$ cat src/rtl/vga_pkg.sv
// Shared 640x480@60Hz raster constants and receiver state encoding.
// Used by the sync receiver and its edge detector.
package vga_pkg;

    localparam int HD = 640;
    localparam int HF = 16;
    localparam int HB = 48;
    localparam int HR = 96;
    localparam int VD = 480;
    localparam int VF = 10;
    localparam int VB = 33;
    localparam int VR = 2;

    localparam int HT = 800;
    localparam int VT = 525;

    typedef enum logic [1:0] {
        SEARCH,
        TRACK,
        LOCKED
    } rx_state_t;

endpackage

$ cat src/rtl/vga_sync_edge.sv
// Falling-edge detector for one active-low sync line.
// Optional macro VGA_RX_SYNC_EN adds a two-flop synchronizer in front.
module vga_sync_edge
    import vga_pkg::*;
(
    input  logic clk,
    input  logic rst,
    input  logic i_sync,
    output logic o_fall
);

    logic w_sync;
    logic r_prev;

`ifdef VGA_RX_SYNC_EN
    logic r_meta;
    logic r_sync;

    // Two-stage synchronizer, idles high like an inactive sync line
    always_ff @(posedge clk or posedge rst) begin
        if (rst) begin
            r_meta <= 1'b1;
            r_sync <= 1'b1;
        end else begin
            r_meta <= i_sync;
            r_sync <= r_meta;
        end
    end

    assign w_sync = r_sync;
`else
    assign w_sync = i_sync;
`endif

    // Previous sample for the fall detector
    always_ff @(posedge clk or posedge rst) begin
        if (rst) begin
            r_prev <= 1'b1;
        end else begin
            r_prev <= w_sync;
        end
    end

    assign o_fall = r_prev & ~w_sync;

endmodule

$ cat src/rtl/vga_sync_receiver.sv
// VGA 640x480 sync receiver: recovers pixel coordinates and timing lock.
// Define VGA_RX_SYNC_EN to synchronize asynchronous sync inputs.
module vga_sync_receiver
    import vga_pkg::*;
#(
    parameter int LOCK_FRAMES  = 2,
    parameter int TIMEOUT_MULT = 2
) (
    input  logic       clk,
    input  logic       rst,
    input  logic       hsync_in,
    input  logic       vsync_in,
    output logic [9:0] pixel_x,
    output logic [9:0] pixel_y,
    output logic       video_on,
    output logic       locked,
    output logic       frame_start,
    output logic       timing_err
);

    localparam int HP_W = $clog2(TIMEOUT_MULT * HT + 2);

    localparam logic [9:0] H_LOAD = 10'(HD + HF);
    localparam logic [9:0] H_MAX  = 10'(HT - 1);
    localparam logic [9:0] V_LOAD = 10'(VD + VF);
    localparam logic [9:0] V_MAX  = 10'(VT - 1);
    localparam logic [9:0] LINES  = 10'(VT);

    localparam logic [HP_W-1:0] HP_GOOD = HP_W'(HT - 1);
    localparam logic [HP_W-1:0] HP_TMO  = HP_W'(TIMEOUT_MULT * HT);
    localparam logic [HP_W-1:0] HP_SAT  = '1;
    localparam logic [9:0]      LC_SAT  = '1;
    localparam logic [3:0]      GOOD_LAST = 4'(LOCK_FRAMES - 1);

    logic w_h_fall;
    logic w_v_fall;

    logic [9:0]      r_h_cnt;
    logic [9:0]      r_v_cnt;
    logic [HP_W-1:0] r_hp_cnt;
    logic [9:0]      r_line_cnt;
    logic            r_h_seen;
    rx_state_t       r_state;
    logic [3:0]      r_good;
    logic            r_frame_bad;
    logic            r_locked;
    logic            r_frame_start;
    logic            r_err;

    logic [9:0] w_h_next;
    logic [9:0] w_v_next;
    logic       w_h_wrap;
    logic       w_h_bad;
    logic       w_tmo;
    logic       w_line_bad;
    logic       w_err;
    logic       w_to_search;
    logic       w_enter_lock;
    logic       w_lock_next;

    vga_sync_edge u_hedge (
        .clk    (clk),
        .rst    (rst),
        .i_sync (hsync_in),
        .o_fall (w_h_fall)
    );

    vga_sync_edge u_vedge (
        .clk    (clk),
        .rst    (rst),
        .i_sync (vsync_in),
        .o_fall (w_v_fall)
    );

    assign w_h_wrap = !w_h_fall && (r_h_cnt == H_MAX);

    assign w_h_next = w_h_fall ? H_LOAD :
                      w_h_wrap ? 10'd0  : r_h_cnt + 10'd1;

    assign w_v_next = w_v_fall ? V_LOAD :
                      !w_h_wrap ? r_v_cnt :
                      (r_v_cnt == V_MAX) ? 10'd0 : r_v_cnt + 10'd1;

    assign w_h_bad    = w_h_fall && r_h_seen && (r_hp_cnt != HP_GOOD);
    assign w_tmo      = !w_h_fall && (r_hp_cnt == HP_TMO);
    assign w_line_bad = w_v_fall && (r_state != SEARCH)
                        && (r_line_cnt != LINES);
    assign w_err      = w_h_bad || w_tmo || w_line_bad;

    assign w_to_search  = w_tmo || ((r_state == LOCKED) && w_err);
    assign w_enter_lock = (r_state == TRACK) && w_v_fall && !w_err
                          && !r_frame_bad && (r_good == GOOD_LAST);
    assign w_lock_next  = ((r_state == LOCKED) && !w_err) || w_enter_lock;

    // Raster position counters, resynchronized on every sync fall
    always_ff @(posedge clk or posedge rst) begin
        if (rst) begin
            r_h_cnt <= '0;
            r_v_cnt <= '0;
        end else begin
            r_h_cnt <= w_h_next;
            r_v_cnt <= w_v_next;
        end
    end

    // Line period and lines-per-frame measurement
    always_ff @(posedge clk or posedge rst) begin
        if (rst) begin
            r_hp_cnt   <= '0;
            r_line_cnt <= '0;
            r_h_seen   <= 1'b0;
        end else begin
            if (w_h_fall) begin
                r_hp_cnt <= '0;
            end else if (r_hp_cnt != HP_SAT) begin
                r_hp_cnt <= r_hp_cnt + 1'b1;
            end

            if (w_v_fall) begin
                r_line_cnt <= w_h_fall ? 10'd1 : 10'd0;
            end else if (w_h_fall && (r_line_cnt != LC_SAT)) begin
                r_line_cnt <= r_line_cnt + 10'd1;
            end

            if (w_to_search) begin
                r_h_seen <= 1'b0;
            end else if (w_h_fall) begin
                r_h_seen <= 1'b1;
            end
        end
    end

    // Lock state machine with registered status outputs
    always_ff @(posedge clk or posedge rst) begin
        if (rst) begin
            r_state       <= SEARCH;
            r_good        <= '0;
            r_frame_bad   <= 1'b0;
            r_locked      <= 1'b0;
            r_frame_start <= 1'b0;
            r_err         <= 1'b0;
        end else begin
            r_locked      <= w_lock_next;
            r_err         <= w_err;
            r_frame_start <= w_lock_next && (w_h_next == 10'd0)
                             && (w_v_next == 10'd0);
            unique case (r_state)
                SEARCH: begin
                    if (w_v_fall && !w_tmo) begin
                        r_state     <= TRACK;
                        r_good      <= '0;
                        r_frame_bad <= 1'b0;
                    end
                end
                TRACK: begin
                    if (w_tmo) begin
                        r_state <= SEARCH;
                        r_good  <= '0;
                    end else if (w_v_fall) begin
                        r_frame_bad <= 1'b0;
                        if (r_frame_bad || w_err) begin
                            r_good <= '0;
                        end else if (r_good == GOOD_LAST) begin
                            r_state <= LOCKED;
                            r_good  <= '0;
                        end else begin
                            r_good <= r_good + 4'd1;
                        end
                    end else if (w_h_bad) begin
                        r_good      <= '0;
                        r_frame_bad <= 1'b1;
                    end
                end
                LOCKED: begin
                    if (w_err) begin
                        r_state <= SEARCH;
                    end
                end
                default: begin
                    r_state <= SEARCH;
                end
            endcase
        end
    end

    assign pixel_x     = r_h_cnt;
    assign pixel_y     = r_v_cnt;
    assign locked      = r_locked;
    assign frame_start = r_frame_start;
    assign timing_err  = r_err;
    assign video_on    = r_locked && (r_h_cnt < 10'(HD))
                         && (r_v_cnt < 10'(VD));

endmodule
$ cat config.mk
export PLATFORM = ihp-sg13g2
export DESIGN_NAME = vga_sync_receiver
export DESIGN_NICKNAME = d
export VERILOG_FILES = /design/src/rtl/vga_pkg.sv /design/src/rtl/vga_sync_edge.sv /design/src/rtl/vga_sync_receiver.sv
export SDC_FILE = /design/constraint.sdc
export NUM_CORES = 1
export LEC_CHECK = 0
export BUFFER_PORTS_ARGS = -buffer_cell sg13g2_buf_2
export CORE_UTILIZATION = 39
export DETAILED_ROUTE_END_ITERATION = 10
export HOLD_SLACK_MARGIN = 0.02
export PLACE_DENSITY_LB_ADDON = 0.15
export SETUP_SLACK_MARGIN = 0.3
export SYNTH_ARGS = -nofsm -noshare
export SYNTH_HDL_FRONTEND = slang
export SYNTH_HIERARCHICAL = 1
export SYNTH_SLANG_ARGS = --single-unit
$ cat constraint.sdc
create_clock -name clk -period 1.38 [get_ports clk]
set_clock_uncertainty 0.05 [all_clocks]
set_input_delay 0.069 -clock clk [delete_from_list [all_inputs] [get_ports clk]]
set_output_delay 0.069 -clock clk [all_outputs]
set_load 0.02 [all_outputs]
==> results of run 1 <==
-- per-layer routing --
| metal | global-route usage, % | vias up | wire length [µm] |
|---|---|---|---|
| Metal4 | 0.204 | 0 | 171 |
| Metal5 | 0 | - | 0 |
| Metal1 | - | 1433 | - |
| Metal3 | 9.91 | 49 | 4580 |
| Metal2 | 15.9 | 1210 | 5920 |
-- final cells by class --
class / instances / share of cell area [%]
clock buffer: 14 / 2.37
inverter: 20 / 1.65
multi-input combinational: 230 / 36.5
clock inverter: 2 / 0.155
sequential: 54 / 38.1
timing repair buffer: 151 / 21.2
-- cells in the mapped netlist --
cell      number
or4_1          2
nand3b_1       1
inv_4          1
and2_2         1
buf_4          1
nor2b_1        3
or3_1          5
a221oi_1       1
nand3_1       12
and4_1         6
and3_1         2
buf_8          1
nor2_1        36
or2_1          7
nor3_2         2
a21oi_2        1
a21oi_1       15
xor2_1        12
nor4_1         8
nor2_2         6
and2_1         3
nand4_1        9
nor4_2         5
dfrbpq_1      54
mux2_1         1
inv_1         19
nor3_1         8
buf_2          2
a21o_1         7
xnor2_1       12
nand2_1       33
a22oi_1        6
o21ai_1       19
nand2b_1       7
buf_1          5
-- power groups by stage --
stage          Combinational [mW]  Clock (mW)  Sequential, mW
6_report                    0.391       0.629            2.26
5_1_grt                     0.430       0.716            2.27
4_1_cts                     0.360       0.658            2.25
3_5_place_dp                0.296           0            2.30
3_3_place_gp                0.304           0            2.29
2_1_floorplan               0.157           0            2.33
-- registers in the layout, indices dropped and copies added (netlist names), 2 cells and up --
name,flops
r_hp_cnt,11
pixel_x,10
pixel_y,10
r_line_cnt,10
r_good,4
r_state,2
-- through the flow --
stage	area, µm²	hold WS [ns]	std cells	power, mW	TNS (ns)
final	7030	0.189	471	3.28	0
after global routing	7030	0.208	471	3.42	-0.335
after CTS	6420	0.173	444	3.27	0
after detailed placement	5820	0.145	389	2.60	0
after global placement	5820	0.143	389	2.60	0
after floorplan	5220	0.0698	313	2.48	0
-- worst max path at each step --
| stage | to | depth (start not counted) | slack (ns) | from |
|---|---|---|---|---|
| 2_1_floorplan | frame_start | 8 | 0.13 | pixel_x[2] |
| 3_3_place_gp | frame_start | 5 | 0.04 | r_good[1] |
| 3_5_place_dp | frame_start | 5 | 0.03 | r_good[1] |
| 4_1_cts | frame_start | 7 | 0.06 | pixel_x[3] |
| 5_1_grt | frame_start | 8 | -0.09 | pixel_x[2] |
| 6_report | pixel_y[8] | 8 | 0.01 | pixel_x[2] |
-- layout by cell type, fill, tap and decap left out, types with 2 or more instances in the layout --
cell type / instances
or2_1: 7
buf_1: 83
a21oi_1: 8
nor4_1: 3
a22oi_1: 6
and3_1: 2
dlygate4sd3_1: 3
nand2b_1: 6
or4_1: 2
o21ai_1: 19
nand2_1: 24
xor2_1: 12
and4_1: 6
a21oi_2: 8
and2_2: 2
nand3_1: 12
nor2_2: 16
inv_1: 20
dfrbpq_2: 18
buf_8: 16
nor4_2: 10
buf_2: 52
dfrbpq_1: 36
nand4_1: 9
or3_1: 4
nor2b_1: 2
and2_1: 2
nor2_1: 26
xnor2_1: 12
nand2_2: 9
nor3_2: 9
a21o_1: 7
buf_4: 11
-- worst min-delay path: cells and delay by family --
family,cells,cell delay [ns]
buffers and inverters,3,0.27
and+or+nand+nor,2,0.09
-- kinds of logic after synthesis --
| logic type | Yosys count |
|---|---|
| buffers and inverters | 29 |
| xor gates and xnor gates | 24 |
| AOI/OAI and AO/OA | 49 |
| muxes | 1 |
| and+or+nand+nor | 156 |
| DFF | 54 |
-- what timing repair did --
item                                    in CTS  in global routing
endpoints found under the hold margin        4                  0
pin swaps                                   31                 56
endpoints found under the setup margin      39                 50
setup buffers                               36                 27
hold buffers                                 3                  0
resized for setup                           26                 76
==> run metrics, run 1 <==
unrepaired setup endpoints after global routing=true; Hold Crit Class=input pin to flop; Post-Syn Nets=around 320; PwrDens=between 400 and 500 nW/µm²; largest net degree at the start of global routing=9; nets=between 400 and 500; H-tree Lvls=3; Internal=roughly 2.7 mW; drt pass-1 iters=4; CTS tree=built; Area contributors post-synth=dfrbpq_1 (51%), nor2_1 (5.0%), nand2_1 (4.6%); Worst R2R Setup Slack=approximately 0.012 ns; drt drc=0; Worst Tran Pin Value=~0.24 ns; hpwl dp=just over 7000 µm; Worst Hold Depth=5; fillcell total=roughly 740; final slew viol count=0; Post-DRT Antenna Nets=0; FF-to-FF End=pixel_y[8]; post-synthesis simple-gate area fraction=around 29%; IO Port Bufs=27; number of global-route vias before repair=roughly 2700; status=completed; relative slew slack=approximately 90%; switching pwr=0.595 mW; logic gate share of total power=about an eighth; n_diodes=0; clock root cell=buf_4; fraction of layout cells with a size suffix above 1=33.1%; max frequency=about 0.73 GHz; initial antenna violation count=0; Final WS setup=~0.012 ns; CP peak stage delay=0.19 ns; CP max FO=6; initial core utilization=between 30 and 40%; clock share of power=approximately a fifth; Final Hold Vio Count=0; total wire length=10700 µm; CP delay by family, top=simple AND/OR/NAND/NOR gates; power share of the sequential group=between 60% and 70%; leakage=roughly 400 nW; io pins=28; buffers plus inverters on the worst setup path=2; hold_sp=vsync_in; worst skew pair latency=between 0.2 and 0.25 ns; R2R depth=8; Mean Syn Cell Area=16.6 µm²; worst path required time=~1.5 ns; Seq/Total Area, Yosys=50.9%; max-fanout violation count=0; reg-to-reg startpoint=pixel_x[2]; DIE AREA=approximately 23000 µm²; Worst setup SP type=flop; total global-route track usage=roughly 6.3%; fin util=a little over half; Starting DRT DRC Count=between 100 and 150; Vert. Die Dim=around 150 µm; Yosys top cell area share=a little over 50%; area grow syn2layout=35.4%; post-synthesis mux area share=less than 1%; Synth area leader=dfrbpq_1; XOR/XNOR Fraction of Synth Area=6.71%; Final setup viols=0; VDD IR-drop max=between 4 and 5 mV; Yosys reg bits=54; Die Wd=about 150 µm; Cell variety after synth=35; post-DR wirelength/cell=around 23 µm; worst min-delay path endpoint=pixel_y[5]; Multi-input gate area=~2600 µm²; DR vias=2692; cell count after synthesis=roughly 310; cts bufs inserted=9; first-pass GRT wire length=16300 µm; routability cong.=between 0.4 and 0.5; Placement Rows=30; largest family of logic cells by synthesized area=simple AND/OR/NAND/NOR gates; Slowest-stage cell, CP=dfrbpq_2; fin crit period=1.37 ns; mapped cell area=between 5000 and 6000 µm²; WS Path Type=flop to flop; synth warn=5; Tapcell Cnt=0; dpl ws=between 0.03 and 0.04 ns; Arr. time, crit path=~1.4 ns; Max-cap violations=0; crit end category=flop; Longest Clk Path Bufs=2; clk sinks=54; core box area=between 10000 and 15000 µm²; cells along the critical path=and4_1, nand4_1, buf_8, buf_8, nor2_2, and4_1, xnor2_1, nand2_1; register area=~2700 µm²; Via density=5.72; final period utilization=between 90% and 100%; Overflow after GRT=0; Worst-path clk slew=~0.050 ns; Sw Ratio=18.1%; post-synthesis compound-gate area fraction=9.46%
No activity file was read; power rests on OpenSTA's default activity.
==> inputs of run 2 (changes only) <==
--- a/config.mk
+++ b/config.mk
@@ -10,7 +10,7 @@
 export DETAILED_ROUTE_END_ITERATION = 10
 export HOLD_SLACK_MARGIN = 0.02
 export PLACE_DENSITY_LB_ADDON = 0.15
-export SETUP_SLACK_MARGIN = 0.3
+export SETUP_SLACK_MARGIN = 0.5
 export SYNTH_ARGS = -nofsm -noshare
 export SYNTH_HDL_FRONTEND = slang
 export SYNTH_HIERARCHICAL = 1
==> run metrics, run 2 (synthesized netlist as in run 1, its figures left out) <==
VDD IR-drop max=6.99 mV; io pins=28; Arr. time, crit path=1.42 ns; Slowest-stage cell, CP=and4_2; cells along the critical path=nor3_2, and4_2, nand2_1, o21ai_1, nand4_1, nor4_2; Final Hold Vio Count=0; n_diodes=0; relative slew slack=approximately nine tenths; number of global-route vias before repair=approximately 2700; fin util=55.0%; worst skew pair latency=about 0.23 ns; Via density=about 6; Longest Clk Path Bufs=2; Die Wd=approximately 150 µm; drt drc=0; fin crit period=about 1.4 ns; area grow syn2layout=37.8%; Max-cap violations=0; Worst-path clk slew=roughly 0.060 ns; Overflow after GRT=0; CP max FO=4; most flop-heavy register=r_hp_cnt; Pwr Total=3.30 mW; crit end category=flop; CP peak stage delay=0.26 ns; CP delay by family, top=simple AND/OR/NAND/NOR gates; Worst Tran Pin Value=0.229 ns; Post-DP Area=between 5000 and 6000 µm²; status=finished with violations; most frequent cells in the layout=buf_1 (90), buf_2 (60), dfrbpq_1 (29); Vert. Die Dim=roughly 150 µm; Worst setup SP type=flop; largest net degree at the start of global routing=9; CTS tree=built; R2R depth=6; initial core utilization=around two fifths; core box area=roughly 13000 µm²; Worst path depth=6; buffers plus inverters on the worst setup path=0; failing checks=negative setup slack; initial antenna violation count=0; DR vias=between 2000 and 3000; clk sinks=54; Post-DRT Antenna Nets=0; unrepaired setup endpoints after global routing=true; routability cong.=roughly 0.44; Starting DRT DRC Count=230; total global-route track usage=between 6 and 7%; nets=just under 500; max-fanout violation count=0; Hold Crit Class=input pin to asynchronous set/reset pin; max frequency=0.724 GHz; final period utilization=100%; max FFs per register=11; H-tree Lvls=3; total wire length=approximately 11000 µm; worst path required time=about 1.4 ns; WS Path Type=flop to flop; PwrDens=roughly 460 nW/µm²; first-pass GRT wire length=between 15000 and 20000 µm; DIE AREA=about 23000 µm²; clock root cell=buf_4; leakage=~410 nW; hpwl dp=6820 µm; IO Port Bufs=27; final slew viol count=0; Final setup viols=1; most common cell after layout, fill and taps aside=buf_1; drt pass-1 iters=4; fraction of layout cells with a size suffix above 1=a little under two fifths; Tapcell Cnt=0; design area=approximately 7200 µm²; cts bufs inserted=9; post-DR wirelength/cell=between 20 and 25 µm; Placement Rows=30; Final WS setup=-0.000814 ns
-- run 2: cell count changes in the layout (fill, tap and decap cells not counted), sizes merged --
cell  delta
buf     +11
-- run 2: worst paths after layout --
path	slack [ns]	startpoint	end
worst max-delay path	-0.0008	pixel_x[6]	frame_start
max in group asynchronous	0.80	rst	pixel_y[1]
worst min-delay path	0.05	rst	pixel_y[3]
worst min register to register	0.27	r_h_seen	r_h_seen
min in group clk	0.21	vsync_in	pixel_y[3]
worst max register to register	-0.0008	pixel_x[6]	frame_start
-- run 2: final cells by class --
cell class,instances,area [µm²]
Clock buffer,14,167
Clock inverter,2,10.9
Fill cell,709,5850
Inverter,20,116
Multi-Input combinational cell,230,2640
Sequential cell,54,2690
Timing Repair Buffer,162,1530
-- run 2: where the power goes --
part / switching [mW] / internal (mW) / total [mW]
Sequential: 0.0502 / 2.22 / 2.27
Combinational: 0.210 / 0.175 / 0.385
Clock: 0.356 / 0.286 / 0.642
-- run 2: worst register-to-register path, delay by kind of cell (launching register included) --
family	cells	stage delay, ns
simple gates	5	0.84
compound gates	1	0.15
flops	1	0.20
-- run 2: metal layers --
layer   track usage, %  up-vias  routed length (µm)
Metal3            9.04       98                4410
Metal5               0        -                   0
Metal2            17.6     1288                6030
Metal1               -     1458                   -
Metal4          0.0408        0                 527
-- run 2: per-stage QoR --
stage	setup TNS, ns	setup WS (ns)	cells	hold slack [ns]
floorplan	0	0.134	313	0.0698
global placement	0	0.0477	382	0.144
detailed placement	0	0.0182	382	0.144
CTS	0	0.0689	463	0.0406
global route	-0.111	-0.109	482	0.0446
finish	-0.000814	-0.000814	482	0.0510
-- run 2: repair_timing --
item,4_1_cts,5_1_grt
endpoints found under the hold margin,4,0
endpoints found under the setup margin,50,51
pin swaps,37,35
hold buffers,3,0
resized for setup,57,60
setup buffers,62,19
==> inputs of run 3 (changes only) <==
--- a/config.mk
+++ b/config.mk
@@ -6,11 +6,13 @@
 export NUM_CORES = 1
 export LEC_CHECK = 0
 export BUFFER_PORTS_ARGS = -buffer_cell sg13g2_buf_2
-export CORE_UTILIZATION = 39
+export CORE_UTILIZATION = 35
 export DETAILED_ROUTE_END_ITERATION = 10
 export HOLD_SLACK_MARGIN = 0.02
 export PLACE_DENSITY_LB_ADDON = 0.15
+export RECOVER_POWER = 50
 export SETUP_SLACK_MARGIN = 0.5
+export SLEW_MARGIN = 20
 export SYNTH_ARGS = -nofsm -noshare
 export SYNTH_HDL_FRONTEND = slang
 export SYNTH_HIERARCHICAL = 1
==> run metrics, run 3 (synthesized netlist as in run 1, its figures left out) <==
design area=between 6000 and 7000 µm²; clock share of power=~20%; total global-route track usage=approximately 6%; status=completed; Worst R2R Setup Slack=0.07 ns; Die Wd=about 160 µm; initial antenna violation count=0; CP max FO=8; Multi-input gate area=between 2000 and 3000 µm²; H-tree Lvls=3; total wire length=around 11000 µm; worst skew pair latency=~0.24 ns; Tapcell Cnt=0; area grow syn2layout=34.1%; max FFs per register=11; GR peak layer=Metal2; Worst setup SP type=flop; fin crit period=1.31 ns; VDD IR-drop max=around 10 mV; placed cell count=roughly 390; Final Hold Vio Count=0; worst path required time=1.43 ns; drt drc=0; fin util=slightly below 50%; max-fanout violation count=0; leakage=between 400 and 500 nW; largest net degree at the start of global routing=9; final slew viol count=0; initial core utilization=36.5%; Metal3 Track Usage GR=9.20%; IO Port Bufs=27; Sw Ratio=a little under a fifth; switching pwr=~0.6 mW; Overflow after GRT=0; fraction of layout cells with a size suffix above 1=28.6%; DR vias=between 2000 and 3000; routability cong.=approximately 0.44; Worst Tran Pin Value=roughly 0.24 ns; Metal2 usage=15.5%; clk sinks=54; power share of the sequential group=a little under 70%; Final WS setup=~0.067 ns; Vert. Die Dim=157 µm; Post-DRT Antenna Nets=0; logic gate share of total power=10.8%; unrepaired setup endpoints after global routing=true; final period utilization=95.1%; TNS Setup=0 ns; most common cell after layout, fill and taps aside=buf_1; WS Path Type=flop to flop; Post-DP Area=~5800 µm²; cts bufs inserted=9; post-DR wirelength/cell=approximately 22 µm; Final setup viols=0; Metal4 usage=less than 1%; CTS tree=built; drt pass-1 iters=4; nets=481; Pwr Total=roughly 3.3 mW; max frequency=approximately 0.76 GHz; Hold Crit Class=input pin to flop; hold slack=~0.11 ns; Longest Clk Path Bufs=2; Layout Cells excl Fill=~480; Placement Rows=31; io pins=28; crit end category=flop; dpl ws=between 0.02 and 0.025 ns; hpwl dp=7050 µm; most flop-heavy register=r_hp_cnt; register area=approximately 2700 µm²; Worst-path clk slew=roughly 0.05 ns; n_diodes=0; Via density=roughly 5.8; relative slew slack=between 90% and 100%; first-pass GRT wire length=around 17000 µm; number of global-route vias before repair=~2800; core box area=14200 µm²; PwrDens=469 nW/µm²; clock root cell=buf_4; Starting DRT DRC Count=between 150 and 200; Internal=~2.7 mW; DIE AREA=between 20000 and 25000 µm²; most frequent cells in the layout=buf_1 (111), buf_2 (43), dfrbpq_1 (36); fillcell total=845; Arr. time, crit path=1.36 ns; Max-cap violations=0
==> run 3: cell count changes in the layout (fill, tap and decap cells not counted), moves of 5 or more <==
| cell | delta |
|---|---|
| a21oi_2 | -5 |
| a21oi_1 | +5 |
| buf_2 | -17 |
| dfrbpq_2 | -7 |
| dfrbpq_1 | +7 |
| buf_1 | +21 |
==> run 3: layout make-up <==
type                    count  area share (%)
flip-flops and latches     54            38.5
multi-input cells         230            36.8
repair buffers            162            20.5
clock buffers              14            2.40
inverters                  20            1.69
clock inverters             2           0.156
==> run 3: worst max-delay path, cell delays in order, from the launching register on <==
cell,delay [ns]
dfrbpq_1,0.25
nand2_1,0.11
nor4_2,0.23
a21oi_1,0.14
o21ai_1,0.12
nand4_1,0.15
nor4_2,0.13
==> run 3: power groups by stage <==
stage	Combinational [mW]	Sequential, mW	Clock, mW
floorplan	0.161	2.33	0
global placement	0.285	2.31	0
detailed placement	0.283	2.31	0
CTS	0.351	2.27	0.677
global route	0.390	2.27	0.740
finish	0.352	2.27	0.646
==> run 3: final timing paths <==
check,endpoint,start,cells after the start
worst min register to register,r_hp_cnt[0],r_hp_cnt[0],1
worst max-delay path,frame_start,pixel_y[2],6
max in group asynchronous,r_line_cnt[2],rst,4
min in group asynchronous,pixel_y[8],rst,3
worst max register to register,frame_start,pixel_y[2],6
worst min-delay path,r_hp_cnt[10],hsync_in,4
==> run 3: per-layer routing <==
| layer | vias to the layer above | wire length, µm |
|---|---|---|
| Metal1 | 1454 | - |
| Metal2 | 1279 | 5650 |
| Metal3 | 81 | 4600 |
| Metal4 | 0 | 522 |
| Metal5 | - | 0 |
==> run 3: repair_timing <==
item,CTS,global route
endpoints found under the hold margin,4,0
pin swaps,48,35
hold buffers,3,0
resized for setup,52,32
endpoints found under the setup margin,49,55
setup buffers,56,20
